`config.mk`:
```
export PLATFORM = ihp-sg13g2
export DESIGN_NAME = display_frame_reader
export DESIGN_NICKNAME = d
export VERILOG_FILES = /design/src/rtl/display_frame_reader.sv
export SDC_FILE = /design/constraint.sdc
export NUM_CORES = 1
export LEC_CHECK = 0
export BUFFER_PORTS_ARGS = -buffer_cell sg13g2_buf_2
export CELL_PAD_IN_SITES_DETAIL_PLACEMENT = 1
export CELL_PAD_IN_SITES_GLOBAL_PLACEMENT = 1
export CORE_MARGIN = 24
export CORE_UTILIZATION = 58
export CTS_BUF_LIST = sg13g2_buf_4 sg13g2_buf_8 sg13g2_buf_16
export CTS_CLUSTER_DIAMETER = 50
export DETAILED_ROUTE_END_ITERATION = 10
export PLACE_DENSITY_LB_ADDON = 0.12
export SLEW_MARGIN = 10
export SYNTH_ARGS = -nofsm -noshare
export SYNTH_HDL_FRONTEND = slang
export SYNTH_SLANG_ARGS = --single-unit
```
`constraint.sdc`:
```
create_clock -name iCLOCK -period 4.4 [get_ports iCLOCK]
set_clock_uncertainty 0.1 [all_clocks]
set_input_delay 0.88 -clock iCLOCK [delete_from_list [all_inputs] [get_ports iCLOCK]]
set_output_delay 0.88 -clock iCLOCK [all_outputs]
set_load 0.05 [all_outputs]
```
`src/rtl/display_frame_reader.sv`:
```
// -----------------------------------------------------------------------------
// display_frame_reader
//
// Framebuffer fetch client for the two-port memory resource controller.
// Reads a linear framebuffer region in bursts of P_BURST words, buffers the
// returned data in a first-word-fall-through FIFO and streams it to the display
// pipeline together with a frame-start marker on word 0 of every frame.
//
// A burst is only requested when the FIFO already has room for the whole
// burst. That space is effectively reserved, so the read-data path never
// needs to back-pressure the controller.
//
// Ports
//   iCLOCK, inRESET         clock, asynchronous active-low reset
//   iRESET_SYNC             synchronous reset shared with the controller
//   iENA                    fetch enable (level)
//   oARBIT_REQ / iARBIT_ACK / oARBIT_FINISH
//                           memory-port arbitration handshake
//   oMEM_ENA, oMEM_RW, oMEM_ADDR, oMEM_DATA, iMEM_BUSY
//                           read command channel (oMEM_RW/oMEM_DATA tied to 0)
//   iMEM_VALID, iMEM_DATA, oMEM_BUSY
//                           read return channel (oMEM_BUSY tied to 0)
//   oPIX_VALID, iPIX_BUSY, oPIX_DATA, oPIX_FRAME_START
//                           output stream, FWFT valid/busy
// -----------------------------------------------------------------------------
module display_frame_reader #(
  parameter int unsigned                  P_MEM_ADDR_N   = 22,
  parameter logic [P_MEM_ADDR_N-1:0]      P_FB_BASE      = 22'h000000,
  parameter int unsigned                  P_FB_WORDS     = 19200,
  parameter int unsigned                  P_BURST        = 16,
  parameter int unsigned                  P_FIFO_DEPTH_N = 5
) (
  input  logic                    iCLOCK,
  input  logic                    inRESET,
  input  logic                    iRESET_SYNC,
  input  logic                    iENA,
  output logic                    oARBIT_REQ,
  input  logic                    iARBIT_ACK,
  output logic                    oARBIT_FINISH,
  output logic                    oMEM_ENA,
  input  logic                    iMEM_BUSY,
  output logic                    oMEM_RW,
  output logic [P_MEM_ADDR_N-1:0] oMEM_ADDR,
  output logic [31:0]             oMEM_DATA,
  input  logic                    iMEM_VALID,
  output logic                    oMEM_BUSY,
  input  logic [31:0]             iMEM_DATA,
  output logic                    oPIX_VALID,
  input  logic                    iPIX_BUSY,
  output logic [31:0]             oPIX_DATA,
  output logic                    oPIX_FRAME_START
);

  localparam int unsigned DEPTH = 1 << P_FIFO_DEPTH_N;
  localparam int unsigned CNT_W = $clog2(P_BURST + 1);
  localparam int unsigned FCW   = P_FIFO_DEPTH_N + 1;

  localparam logic [P_MEM_ADDR_N-1:0]   LAST_ADDR  = P_FB_BASE + P_MEM_ADDR_N'(P_FB_WORDS - 1);
  localparam logic [CNT_W-1:0]          BURST_CNT  = CNT_W'(P_BURST);
  localparam logic [CNT_W-1:0]          CNT_ONE    = CNT_W'(1);
  localparam logic [FCW-1:0]            FIFO_CAP   = FCW'(DEPTH);
  localparam logic [FCW-1:0]            BURST_FREE = FCW'(P_BURST);
  localparam logic [FCW-1:0]            FCNT_ONE   = FCW'(1);
  localparam logic [P_FIFO_DEPTH_N-1:0] IDX_ONE    = P_FIFO_DEPTH_N'(1);

  typedef enum logic [2:0] {
    ST_IDLE,
    ST_REQ,
    ST_CMD,
    ST_DRAIN,
    ST_FIN
  } state_t;

  // FIFO entry: {frame_flag, data}
  typedef struct packed {
    logic        frame;
    logic [31:0] data;
  } entry_t;

  state_t                    state_q,    state_d;
  logic [P_MEM_ADDR_N-1:0]   ptr_q,      ptr_d;      // next address to issue
  logic [P_MEM_ADDR_N-1:0]   ret_ptr_q,  ret_ptr_d;  // address of next returned word
  logic [CNT_W-1:0]          issued_q,   issued_d;
  logic [CNT_W-1:0]          returned_q, returned_d;
  logic [FCW-1:0]            count_q,    count_d;
  logic [P_FIFO_DEPTH_N-1:0] wr_idx_q,   wr_idx_d;
  logic [P_FIFO_DEPTH_N-1:0] rd_idx_q,   rd_idx_d;

  entry_t mem_q [DEPTH];

  logic           issue;
  logic           push;
  logic           pop;
  logic [FCW-1:0] free_entries;
  entry_t         head;

  // Linear advance through the framebuffer, wrapping after the last word.
  function automatic logic [P_MEM_ADDR_N-1:0] next_addr(input logic [P_MEM_ADDR_N-1:0] a);
    return (a == LAST_ADDR) ? P_FB_BASE : a + P_MEM_ADDR_N'(1);
  endfunction

  assign free_entries = FIFO_CAP - count_q;
  assign head         = mem_q[rd_idx_q];

  // NOTE: every variable gets a default at the top of the block so that no
  // path leaves it unassigned; that is what keeps this purely combinational.
  always_comb begin
    state_d    = state_q;
    ptr_d      = ptr_q;
    ret_ptr_d  = ret_ptr_q;
    issued_d   = issued_q;
    returned_d = returned_q;
    count_d    = count_q;
    wr_idx_d   = wr_idx_q;
    rd_idx_d   = rd_idx_q;
    issue      = 1'b0;
    push       = iMEM_VALID && (state_q == ST_CMD || state_q == ST_DRAIN);
    pop        = (count_q != '0) && !iPIX_BUSY;

    unique case (state_q)
      ST_IDLE: begin
        if (iENA && free_entries >= BURST_FREE) state_d = ST_REQ;
      end
      ST_REQ: begin
        if (iARBIT_ACK) state_d = ST_CMD;
      end
      ST_CMD: begin
        // issued never reaches P_BURST here: the last issue leaves for DRAIN.
        if (!iMEM_BUSY) begin
          issue    = 1'b1;
          ptr_d    = next_addr(ptr_q);
          issued_d = issued_q + CNT_ONE;
          if (issued_q == BURST_CNT - CNT_ONE) state_d = ST_DRAIN;
        end
      end
      ST_DRAIN: begin
        if (returned_q == BURST_CNT) state_d = ST_FIN;
      end
      ST_FIN: begin
        state_d    = ST_IDLE;
        issued_d   = '0;
        returned_d = '0;
      end
      default: state_d = ST_IDLE;
    endcase

    // Returns are in order, so a return-side address counter reproduces the
    // address each word was fetched from and hence its frame-start flag.
    if (push) begin
      returned_d = returned_q + CNT_ONE;
      ret_ptr_d  = next_addr(ret_ptr_q);
      wr_idx_d   = wr_idx_q + IDX_ONE;
    end
    if (pop) rd_idx_d = rd_idx_q + IDX_ONE;

    unique case ({push, pop})
      2'b10:   count_d = count_q + FCNT_ONE;
      2'b01:   count_d = count_q - FCNT_ONE;
      default: count_d = count_q;
    endcase

    // The shared synchronous reset overrides everything above. No FINISH is
    // sent: the controller is reset by the same signal.
    if (iRESET_SYNC) begin
      state_d    = ST_IDLE;
      ptr_d      = P_FB_BASE;
      ret_ptr_d  = P_FB_BASE;
      issued_d   = '0;
      returned_d = '0;
      count_d    = '0;
      wr_idx_d   = '0;
      rd_idx_d   = '0;
      issue      = 1'b0;
      push       = 1'b0;
      pop        = 1'b0;
    end
  end

  // NOTE: sequential state uses non-blocking assignments so every flop
  // samples its _d value from before the edge, independent of block order.
  always_ff @(posedge iCLOCK or negedge inRESET) begin
    if (!inRESET) begin
      state_q    <= ST_IDLE;
      ptr_q      <= P_FB_BASE;
      ret_ptr_q  <= P_FB_BASE;
      issued_q   <= '0;
      returned_q <= '0;
      count_q    <= '0;
      wr_idx_q   <= '0;
      rd_idx_q   <= '0;
    end else begin
      state_q    <= state_d;
      ptr_q      <= ptr_d;
      ret_ptr_q  <= ret_ptr_d;
      issued_q   <= issued_d;
      returned_q <= returned_d;
      count_q    <= count_d;
      wr_idx_q   <= wr_idx_d;
      rd_idx_q   <= rd_idx_d;
    end
  end

  // NOTE: the storage array has no reset; its contents are only observable
  // through the count/pointer logic, which is reset, and the output is
  // forced to zero while the FIFO is empty.
  always_ff @(posedge iCLOCK) begin
    if (push) mem_q[wr_idx_q] <= '{frame: (ret_ptr_q == P_FB_BASE), data: iMEM_DATA};
  end

  // Outputs are held at zero during the synchronous reset cycle as well.
  assign oARBIT_REQ       = (state_q == ST_REQ) && !iRESET_SYNC;
  assign oARBIT_FINISH    = (state_q == ST_FIN) && !iRESET_SYNC;
  assign oMEM_ENA         = issue;
  assign oMEM_ADDR        = issue ? ptr_q : '0;
  assign oMEM_RW          = 1'b0;
  assign oMEM_DATA        = '0;
  assign oMEM_BUSY        = 1'b0;
  assign oPIX_VALID       = (count_q != '0) && !iRESET_SYNC;
  assign oPIX_DATA        = oPIX_VALID ? head.data : 32'h0;
  assign oPIX_FRAME_START = oPIX_VALID && head.frame;

endmodule

```
[Word-level counts from Yosys, hierarchy flattened]
Memories as Yosys holds them, arrays and structs flattened.
Cells that the tools add are included.
Operators by class
  add/sub/neg operators: 9
  $lt $le $gt $ge: 1
  equality and inequality tests: 16
  multiplexer cells: 34
  reductions and logical operators: 22
Operators by type and width (count)
  22-bit two-way mux: 8
  5-bit two-way mux: 9
  22-bit by 1-bit adder with 22-bit output, second input constant: 2
  22-bit by 15-bit == test with 1-bit output, second input constant: 2
  32-bit two-way mux: 1
  22-bit zero test: 1
  5-bit by 1-bit adder with 5-bit output, second input constant: 4
  3-bit two-way mux: 6
  3-bit case mux with 4 select lines: 1
  6-bit case mux with 2 select lines: 1
  5-bit case mux with 2 select lines: 1
  3-bit inequality test, second input constant: 3
  3-bit nonzero test: 3
  1-bit logical AND: 7
  6-bit by 1-bit adder with 6-bit output, second input constant: 1
  3-bit by 2-bit == test with 1-bit output, second input constant: 2
  6-bit by 5-bit greater-or-equal comparator with 1-bit output, second input constant: 1
  1-bit two-way mux: 6
  6-bit two-way mux: 1
  3-bit by 2-bit inequality test with 1-bit output, second input constant: 2
  2-bit nonzero test: 3
  6-bit nonzero test: 1
  6-bit by 1-bit subtractor with 6-bit output, second input constant: 1
  6-bit subtractor, first input constant: 1
  other kinds (12): 14
Word-level totals
  bits in registers: 73
  RAM bits: 1056
  input bits: 40
  output and inout bits: 93
  memories: 1
Memory list
  mem_q: words 32, bits a word 33, read ports 1, clocked after Yosys merged registers in 0, wr ports 1, RTL line 89  | entry_t mem_q [DEPTH];

[Longest topological paths before layout]
Gate-level depths: netlist of run 1.
  depth in word-level cells: 6
  depth in mapped cells: 9
  mapped depth without buffers: 6

[Worst setup path after synthesis of run 1]
OpenSTA, ideal clock, no wires.
  path kind: in2out
  start: input iRESET_SYNC
  end: output oPIX_DATA[14]
  arrival time: 1.940 ns
  path slack: 1.480 ns
  stages on the path: 5
  buffers on the path: 3
  path through: buf_4 > a21o_1 > buf_4 > buf_2 > nor4_1
Between the ends
  cells in the longest elaborated chain, start to end: 3
RTL lines
  start: declaration: RTL line 35  | input logic iRESET_SYNC,
  1-bit zero test: RTL line 218  | assign oPIX_VALID = (count_q != '0) && !iRESET_SYNC;
  1-bit logical AND: RTL line 218
  32-bit two-way mux: RTL line 219  | assign oPIX_DATA = oPIX_VALID ? head.data : 32'h0;
  end: declaration: RTL line 50  | output logic [31:0] oPIX_DATA,
No other way between the ends.

[Final worst setup path of run 1]
  start: register rd_idx_q[1]
  end: output oPIX_DATA[12]
Between the ends
  cells in the longest elaborated chain, start to end: 2
RTL lines
  start: declaration: RTL line 87  | logic [P_FIFO_DEPTH_N-1:0] rd_idx_q, rd_idx_d;
  start signal: assignment: RTL line 199  | rd_idx_q <= rd_idx_d;
  memory 32 x 33 bit
  32-bit two-way mux: RTL line 219
No other way between the ends.

==> impl_metrics.env, run 1 <==
export IMPL_diodes=0
export IMPL_worst_pin_slew_ns=1.502
export IMPL_metal4_length_mm=4.446
export IMPL_synthesis_area_sq_um=98620
export IMPL_setup_viol=0
export IMPL_yosys_warnings=1
export IMPL_crit_type="register to output pin"
export IMPL_worstPathArrival_ns=2.90
export IMPL_post_route_drc_count=0
export IMPL_routed_wirelength_mm=216.1
export IMPL_area_growth_pct=17.80
export IMPL_drt_pass1_iter_count=5
export IMPL_cts_htree_levels=5
export IMPL_drv_cap=0
export IMPL_vias=33380
export IMPL_synth_distinct_cells=40
export IMPL_fanout_violations=1
export IMPL_grt_pass1_wl_mm=313.4
export IMPL_switching_share=0.1814
export IMPL_place_gp_congestion=0.4698
export IMPL_max_freq_ghz=0.2577
export IMPL_seq_area_frac_synth=0.5608
export IMPL_cp_end_kind="output pin"
export IMPL_p_switching_mw=5.172
export IMPL_root_buffer="buf_16"
export IMPL_clkTransAtPathRegs_ns=0.03
export IMPL_fin_setup_tns_ns=0
export IMPL_final_cell_mix="1129 x dfrbpq_1, 1057 x mux2_1, 1056 x tiehi"
export IMPL_status="finished with violations"
export IMPL_cts_setup_buffers=0
export IMPL_dpl_hpwl_mm=154.0
export IMPL_die_h_um=460.4
export IMPL_finalCritPeriodShare=0.8820
export IMPL_holdPathStages=2
export IMPL_well_tap_count=0
export IMPL_worstHoldStart="mem_q[10][32]$_DFFE_PP_"
export IMPL_grt_ovfl_total=0
export IMPL_ir_drop_mv=10.37
export IMPL_clockPowerShare=0.405
export IMPL_antenna_found_initial=1
export IMPL_fp_dieW_um=460.4
export IMPL_grt_max_degree=17
export IMPL_violations="max-fanout violations"
export IMPL_min_path_type="register to register"
export IMPL_p_comb_frac=0.094
export IMPL_nets=5229
export IMPL_io_pins=133
export IMPL_max_slew_margin=0.4011
export IMPL_cts_hold_buf=0
export IMPL_clock_latency_ns=0.42
export IMPL_drive_above_1_share=0.08852
export IMPL_power_density_nw_per_um2=245.4
export IMPL_rrSetupSlack_ns=1.61
export IMPL_r2r_end="mem_q[21][11]$_DFFE_PP_"
export IMPL_num_rows=108
export IMPL_grt_util_all_layers=0.1307
export IMPL_crit_fanout=8
export IMPL_cts_tree="built"
export IMPL_dr_first_iter_drc_count=1910
export IMPL_syn_area_per_cell_sq_um=26.10
export IMPL_stdcell_count=5287
export IMPL_wl_metal3_mm=94.83
export IMPL_cp_required_ns=3.42
export IMPL_seqPwrFrac=0.500
export IMPL_cp_startpoint="rd_idx_q[1]$_DFFE_PN0P_"
export IMPL_cts_resized=0
export IMPL_cts_buffers=216
export IMPL_dp_cells=4971
export IMPL_timing_rr_start="state_q[1]$_DFFE_PN0P_"
export IMPL_detail_route_wl_per_cell_um=40.88
export IMPL_cts_sinks=1129
export IMPL_crit_end="oPIX_DATA[12]"
export IMPL_numPortBuffers=98
export IMPL_core_sq_um=168300
export IMPL_first_global_vias=36290
export IMPL_r2r_cells=6
export IMPL_post_synth_inst_count=3779
export IMPL_fillers=8696
export IMPL_slew_violations=0
export IMPL_viasPerCell=6.314
export IMPL_ctsLongestPathBuffers=4
export IMPL_p_int_mw=23.34
export IMPL_initial_core_util=0.5859
export IMPL_hold_viol=0
export IMPL_fin_crit_ns=3.881
export IMPL_critPathLaunchType="register"
export IMPL_final_common_cell="dfrbpq_1"
export IMPL_detail_route_antenna_nets=0
export IMPL_die_area_sq_um=211900
export IMPL_wl_metal2_mm=116.8
export IMPL_synth_seq_cells=1129
export IMPL_p_leak_nw=3596
export IMPL_rsz0062_at_grt="no"
-- power by group through the flow --
stage               combinational (mW)  sequential, mW  clock [mW]
finish                            2.69            14.3        11.6
global route                      2.86            14.3        12.0
CTS                               2.67            14.3        11.6
detailed placement                2.64            14.4           0
global placement                  2.63            14.4           0
floorplan                         2.06            14.3           0
-- layout make-up --
type,count,area [sq um],share of cell area
Multi-Input combinational cell,2106,36680,0.3158
Inverter,45,250.4,0.002155
Timing Repair Buffer,601,4732,0.04073
Clock buffer,249,10840,0.09328
Clock inverter,67,455.4,0.003920
Sequential cell,1129,55310,0.4761
Tie cell,1090,7911,0.06809
-- sequential cells by signal (all words and copies together), names as in the netlist --
name        flops
state_q         3
count_q         6
wr_idx_q        5
returned_q      5
mem_q        1056
issued_q        5
ret_ptr_q      22
ptr_q          22
rd_idx_q        5
-- metal layers --
layer	part of all wire	GRT usage
Metal5	0.00043	0
Metal3	0.44	0.2069
Metal4	0.021	0.001555
Metal2	0.54	0.3255
-- per-stage QoR --
step	setup WS (ns)	power [mW]	utilization	cell area (sq um)	hold slack, ns
final	0.5194	28.51	0.6902	116200	0.1862
after detailed placement	0.8373	17.01	0.6231	104900	0.1769
after floorplan	1.480	16.39	-	106500	0.1623
after global placement	0.8544	16.99	0.6231	104900	0.1724
after global routing	0.2360	29.11	0.6902	116200	0.1960
after CTS	0.3597	28.50	0.6902	116200	0.1859
-- synthesized netlist by cell type (all sizes together) --
library cell  count  area share
dfrbpq         1129        0.56
mux2           1057        0.19
buf             497       0.065
mux4            255       0.099
o21ai           103      0.0095
nor2             92      0.0069
nand2            87      0.0064
nand2b           62      0.0057
and2             50      0.0046
nor3             46      0.0045
inv              45      0.0025
a21oi            42      0.0041
nand4            40      0.0044
or2              38      0.0035
a22oi            35      0.0039
a221oi           30      0.0044
nand3            29      0.0027
nor2b            26      0.0025
nor4             26      0.0034
xor2             25      0.0037
xnor2            22      0.0032
and3              9      0.0012
or3               8      0.0010
a21o              7     0.00090
and4              6     0.00088
nand3b            6     0.00077
or4               5     0.00074
tiehi             1    0.000074
tielo             1    0.000074
-- logic make-up after synthesis --
| logic type | after synthesis | share of synthesized area |
|---|---|---|
| multiplexers | 1312 | 0.2930 |
| flip-flops | 1129 | 0.5608 |
| buffers and inverters | 542 | 0.06710 |
| AND/OR/NAND/NOR | 530 | 0.04927 |
| AO/OA/AOI/OAI | 217 | 0.02278 |
| XOR/XNOR | 47 | 0.006917 |
| other | 2 | 0.0001472 |
-- worst min-delay path by stage --
stage / slack (ns) / to
2_1_floorplan: 0.16 / mem_q[0][32]$_DFFE_PP_
3_3_place_gp: 0.17 / mem_q[11][32]$_DFFE_PP_
3_5_place_dp: 0.18 / mem_q[16][32]$_DFFE_PP_
4_1_cts: 0.19 / mem_q[10][32]$_DFFE_PP_
5_1_grt: 0.20 / mem_q[2][32]$_DFFE_PP_
6_report: 0.19 / mem_q[10][32]$_DFFE_PP_
-- worst max-delay path, cell delays in order (launching register included) --
cell and delay, ns:
dfrbpq_1 0.22, buf_2 0.19, buf_1 0.27, buf_1 0.25, buf_1 0.31, buf_1 0.32
mux4_1 0.24, nor3_1 0.05, or4_1 0.20, a221oi_1 0.20, buf_2 0.23
No activity file was read; power rests on OpenSTA's default activity.
==> run 2, diff against run 1 <==
PLACE_DENSITY_LB_ADDON = 0.25   (was 0.12)
==> impl_metrics.env, run 2 (synthesis results as in run 1) <==
export IMPL_detail_route_antenna_nets=0
export IMPL_critPathLaunchType="register"
export IMPL_nets=5216
export IMPL_regMostFlops="mem_q"
export IMPL_antenna_found_initial=0
export IMPL_p_leak_nw=3608
export IMPL_io_pins=133
export IMPL_viasPerCell=6.361
export IMPL_die_h_um=460.4
export IMPL_grt_max_degree=17
export IMPL_largest_register_ffs=1056
export IMPL_dr_first_iter_drc_count=1894
export IMPL_vias=33490
export IMPL_worstPathArrival_ns=2.93
export IMPL_power_density_nw_per_um2=243.9
export IMPL_setup_viol=0
export IMPL_hold_viol=0
export IMPL_violations="max-fanout violations"
export IMPL_status="finished with violations"
export IMPL_routed_wirelength_mm=215.6
export IMPL_drive_above_1_share=0.08568
export IMPL_well_tap_count=0
export IMPL_first_global_vias=36360
export IMPL_cts_sinks=1129
export IMPL_cts_htree_levels=5
export IMPL_diodes=0
export IMPL_max_freq_ghz=0.2555
export IMPL_grt_ovfl_total=0
export IMPL_drt_pass1_iter_count=5
export IMPL_top_regs="mem_q (1056), ptr_q (22), ret_ptr_q (22)"
export IMPL_rsz0062_at_grt="no"
export IMPL_cp_end_kind="output pin"
export IMPL_grt_util_all_layers=0.1300
export IMPL_numPortBuffers=98
export IMPL_place_gp_congestion=0.4705
export IMPL_cp_required_ns=3.42
export IMPL_clock_latency_ns=0.43
export IMPL_drv_cap=0
export IMPL_cts_tree="built"
export IMPL_cts_setup_buffers=0
export IMPL_dpl_hpwl_mm=152.0
export IMPL_fanout_violations=1
export IMPL_area_growth_pct=17.30
export IMPL_ctsLongestPathBuffers=4
export IMPL_hold_ws_ns=0.1920
export IMPL_num_rows=108
export IMPL_max_slew_margin=0.5012
export IMPL_cts_hold_buf=0
export IMPL_crit_type="register to output pin"
export IMPL_slew_violations=0
export IMPL_worst_pin_slew_ns=1.251
export IMPL_post_route_drc_count=0
export IMPL_min_path_type="register to register"
export IMPL_ir_drop_mv=4.195
export IMPL_fin_crit_ns=3.914
export IMPL_die_area_sq_um=211900
export IMPL_cts_buffers=214
export IMPL_root_buffer="buf_16"
export IMPL_fp_dieW_um=460.4
export IMPL_clkTransAtPathRegs_ns=0.02
export IMPL_detail_route_wl_per_cell_um=40.96
export IMPL_grt_pass1_wl_mm=312.8
export IMPL_finalCritPeriodShare=0.8897
export IMPL_fin_setup_tns_ns=0
export IMPL_cts_resized=0
export IMPL_initial_core_util=0.5859
export IMPL_final_common_cell="dfrbpq_1"
export IMPL_core_sq_um=168300
export IMPL_final_cell_mix="1129 x dfrbpq_1, 1057 x mux2_1, 1056 x tiehi"
export IMPL_crit_fanout=8
[run 2: power breakdown]
group / switching, mW / internal (mW)
Clock: 3.57 / 7.69
Sequential: 0.0890 / 14.2
Combinational: 1.47 / 1.22
[run 2: layer usage]
layer	vias to the layer above	routed length, um	global-route usage
Metal1	16560	-	-
Metal2	16290	117700	0.3265
Metal3	630	92120	0.2010
Metal4	11	5647	0.004449
Metal5	-	170	0.0001764
[run 2: stage by stage]
step	util	total power [mW]	instance area, sq um	instances	worst slack (ns)
2_1_floorplan	-	16.39	106500	4867	1.480
3_3_place_gp	0.6223	16.98	104700	4960	0.6678
3_5_place_dp	0.6223	17.00	104700	4960	0.6947
4_1_cts	0.6873	28.19	115700	5264	0.3709
5_1_grt	0.6873	28.78	115700	5264	0.2439
6_report	0.6873	28.22	115700	5264	0.4855
[run 2: final timing paths]
kind | to | depth (start not counted) | start | slack [ns]
min in group asynchronous | ptr_q[6]$_DFFE_PN0P_ | 1 | inRESET | 0.58
min reg2reg | mem_q[19][32]$_DFFE_PP_ | 2 | mem_q[19][32]$_DFFE_PP_ | 0.19
min | mem_q[19][32]$_DFFE_PP_ | 2 | mem_q[19][32]$_DFFE_PP_ | 0.19
max reg2reg | mem_q[28][6]$_DFFE_PP_ | 7 | state_q[1]$_DFFE_PN0P_ | 1.63
max in group asynchronous | rd_idx_q[4]$_DFFE_PN0P_ | 4 | inRESET | 2.79
max | oPIX_DATA[7] | 9 | rd_idx_q[1]$_DFFE_PN0P_ | 0.49
[run 2: final cells by class]
type | instances | area, sq um
Fill cell | 8736 | 52640
Timing Repair Buffer | 590 | 4596
Clock buffer | 238 | 10470
Multi-Input combinational cell | 2106 | 36680
Clock inverter | 66 | 466.3
Sequential cell | 1129 | 55310
Inverter | 45 | 250.4
Tie cell | 1090 | 7911
[run 2: worst max-delay path, cell delays in order (launching register included)]
cell and delay (ns):
dfrbpq_1 0.27, buf_1 0.24, buf_1 0.31, buf_1 0.32, buf_1 0.37, mux4_1 0.26, or2_1 0.08, nand4_1 0.15
a221oi_1 0.26, buf_2 0.24
==> run 3, diff against run 2 <==
CORE_ASPECT_RATIO = 0.8   (was unset)
==> impl_metrics.env, run 3 (synthesis results as in run 1) <==
export IMPL_status="finished with violations"
export IMPL_violations="max-fanout violations"
export IMPL_hold_ws_ns=0.1887
export IMPL_root_buffer="buf_16"
export IMPL_hold_viol=0
export IMPL_cp_required_ns=3.42
export IMPL_grt_max_degree=17
export IMPL_nets=5201
export IMPL_drv_cap=0
export IMPL_place_gp_congestion=0.5023
export IMPL_cts_resized=0
export IMPL_top_regs="mem_q (1056), ptr_q (22), ret_ptr_q (22)"
export IMPL_detail_route_antenna_nets=0
export IMPL_total_power_mw=27.49
export IMPL_max_freq_ghz=0.2600
export IMPL_cts_hold_buf=0
export IMPL_well_tap_count=0
export IMPL_die_area_sq_um=212200
export IMPL_p_leak_nw=3574
export IMPL_dr_first_iter_drc_count=1930
export IMPL_worstPathArrival_ns=2.87
export IMPL_grt_pass1_wl_mm=314.4
export IMPL_crit_fanout=8
export IMPL_p_switching_mw=4.971
export IMPL_fillers=8746
export IMPL_cts_tree="built"
export IMPL_drt_pass1_iter_count=4
export IMPL_crit_buf_inv=4
export IMPL_die_h_um=416.8
export IMPL_fin_crit_ns=3.847
export IMPL_stdcell_count=5220
export IMPL_p_int_mw=22.52
export IMPL_ir_drop_mv=9.858
export IMPL_cpLargestDelayFamily="buffers and inverters"
export IMPL_clock_latency_ns=0.42
export IMPL_first_global_vias=36160
export IMPL_diodes=0
export IMPL_grt_ovfl_total=0
export IMPL_routed_wirelength_mm=218.3
export IMPL_numPortBuffers=98
export IMPL_fp_dieW_um=509.0
export IMPL_critPathLaunchType="register"
export IMPL_power_density_nw_per_um2=239.7
export IMPL_cp_end_kind="output pin"
export IMPL_detail_route_wl_per_cell_um=41.82
export IMPL_cp_common_cell="buf_1"
export IMPL_core_sq_um=167200
export IMPL_final_common_cell="dfrbpq_1"
export IMPL_cts_buffers=203
export IMPL_clockPowerShare=0.384
export IMPL_cts_htree_levels=5
export IMPL_path_cells="buf_1, buf_1, buf_1, mux4_1, nand2_1, nand3_1, nand4_1, a221oi_1, buf_2"
export IMPL_post_route_drc_count=0
export IMPL_p_comb_frac=0.097
export IMPL_cts_setup_buffers=0
export IMPL_min_path_type="register to register"
export IMPL_cpPeakStageDelay_ns=0.43
export IMPL_switching_share=0.1808
export IMPL_final_cell_mix="1129 x dfrbpq_1, 1057 x mux2_1, 1056 x tiehi"
export IMPL_fanout_violations=1
export IMPL_area_growth_pct=16.32
export IMPL_antenna_found_initial=0
export IMPL_viasPerCell=6.407
export IMPL_rsz0062_at_grt="no"
export IMPL_cp_slowest_cell="buf_1"
export IMPL_drive_above_1_share=0.07759
export IMPL_seqPwrFrac=0.519
export IMPL_initial_core_util=0.5898
export IMPL_finalCritPeriodShare=0.8742
export IMPL_dp_cells=4956
export IMPL_crit_type="register to output pin"
export IMPL_clkTransAtPathRegs_ns=0.03
export IMPL_slew_violations=0
export IMPL_fin_setup_tns_ns=0
export IMPL_grt_util_all_layers=0.1309
export IMPL_ctsLongestPathBuffers=4
export IMPL_worst_pin_slew_ns=1.106
export IMPL_io_pins=133
export IMPL_setup_viol=0
export IMPL_dpl_hpwl_mm=153.3
export IMPL_cts_sinks=1129
export IMPL_regMostFlops="mem_q"
export IMPL_max_slew_margin=0.5588
export IMPL_largest_register_ffs=1056
export IMPL_vias=33440
export IMPL_num_rows=96
[run 3: cell types whose count changed in the layout (fill, tap and decap cells not counted)]
cell and delta:
inv_1 -2, buf_16 -12, inv_2 -10, buf_8 -8
buf_2 -5, buf_1 +4, buf_4 -3, inv_4 -8
[run 3: path summary, 6_finish.rpt]
check | from | end | slack (ns) | cells after the start
worst min register to register | mem_q[8][32]$_DFFE_PP_ | mem_q[8][32]$_DFFE_PP_ | 0.19 | 2
max in group asynchronous | inRESET | returned_q[1]$_DFFE_PN0P_ | 2.85 | 4
worst max register to register | wr_idx_q[3]$_DFFE_PN0P_ | mem_q[26][30]$_DFFE_PP_ | 1.54 | 5
min in group asynchronous | inRESET | ptr_q[19]$_DFFE_PN0P_ | 0.59 | 1
worst min-delay path | mem_q[8][32]$_DFFE_PP_ | mem_q[8][32]$_DFFE_PP_ | 0.19 | 2
worst max-delay path | rd_idx_q[1]$_DFFE_PN0P_ | oPIX_DATA[26] | 0.55 | 9
[run 3: final cells by class]
type / instances / area (sq um) / area share
Timing Repair Buffer: 586 / 4536 / 0.03954
Clock inverter: 46 / 295.7 / 0.002578
Tie cell: 1090 / 7911 / 0.06896
Sequential cell: 1129 / 55310 / 0.4821
Inverter: 45 / 250.4 / 0.002183
Clock buffer: 218 / 9736 / 0.08487
Multi-Input combinational cell: 2106 / 36680 / 0.3198
[run 3: worst min-delay path, stage by stage (launching register included)]
cell,delay (ns)
dfrbpq_1,0.18
nand2_1,0.04
o21ai_1,0.04
[run 3: routing by layer]
| layer | wire [um] | global-route usage |
|---|---|---|
| Metal2 | 113800 | 0.3167 |
| Metal3 | 97590 | 0.2120 |
| Metal4 | 6718 | 0.005322 |
| Metal5 | 184 | 0 |
[run 3: power groups by stage]
| stage | logic [mW] | clock network [mW] | registers, mW |
|---|---|---|---|
| finish | 2.68 | 10.5 | 14.3 |
| global route | 2.83 | 10.9 | 14.3 |
| CTS | 2.65 | 10.5 | 14.3 |
| detailed placement | 2.62 | 0 | 14.4 |
| global placement | 2.59 | 0 | 14.4 |
| floorplan | 2.06 | 0 | 14.3 |
[run 3: stage by stage]
stage               cell area [sq um]    util  worst slack [ns]
floorplan                      106500       -             1.480
global placement               104700  0.6261            0.8244
detailed placement             104700  0.6261            0.7816
CTS                            114700  0.6861            0.4402
global route                   114700  0.6861            0.2850
finish                         114700  0.6861            0.5533
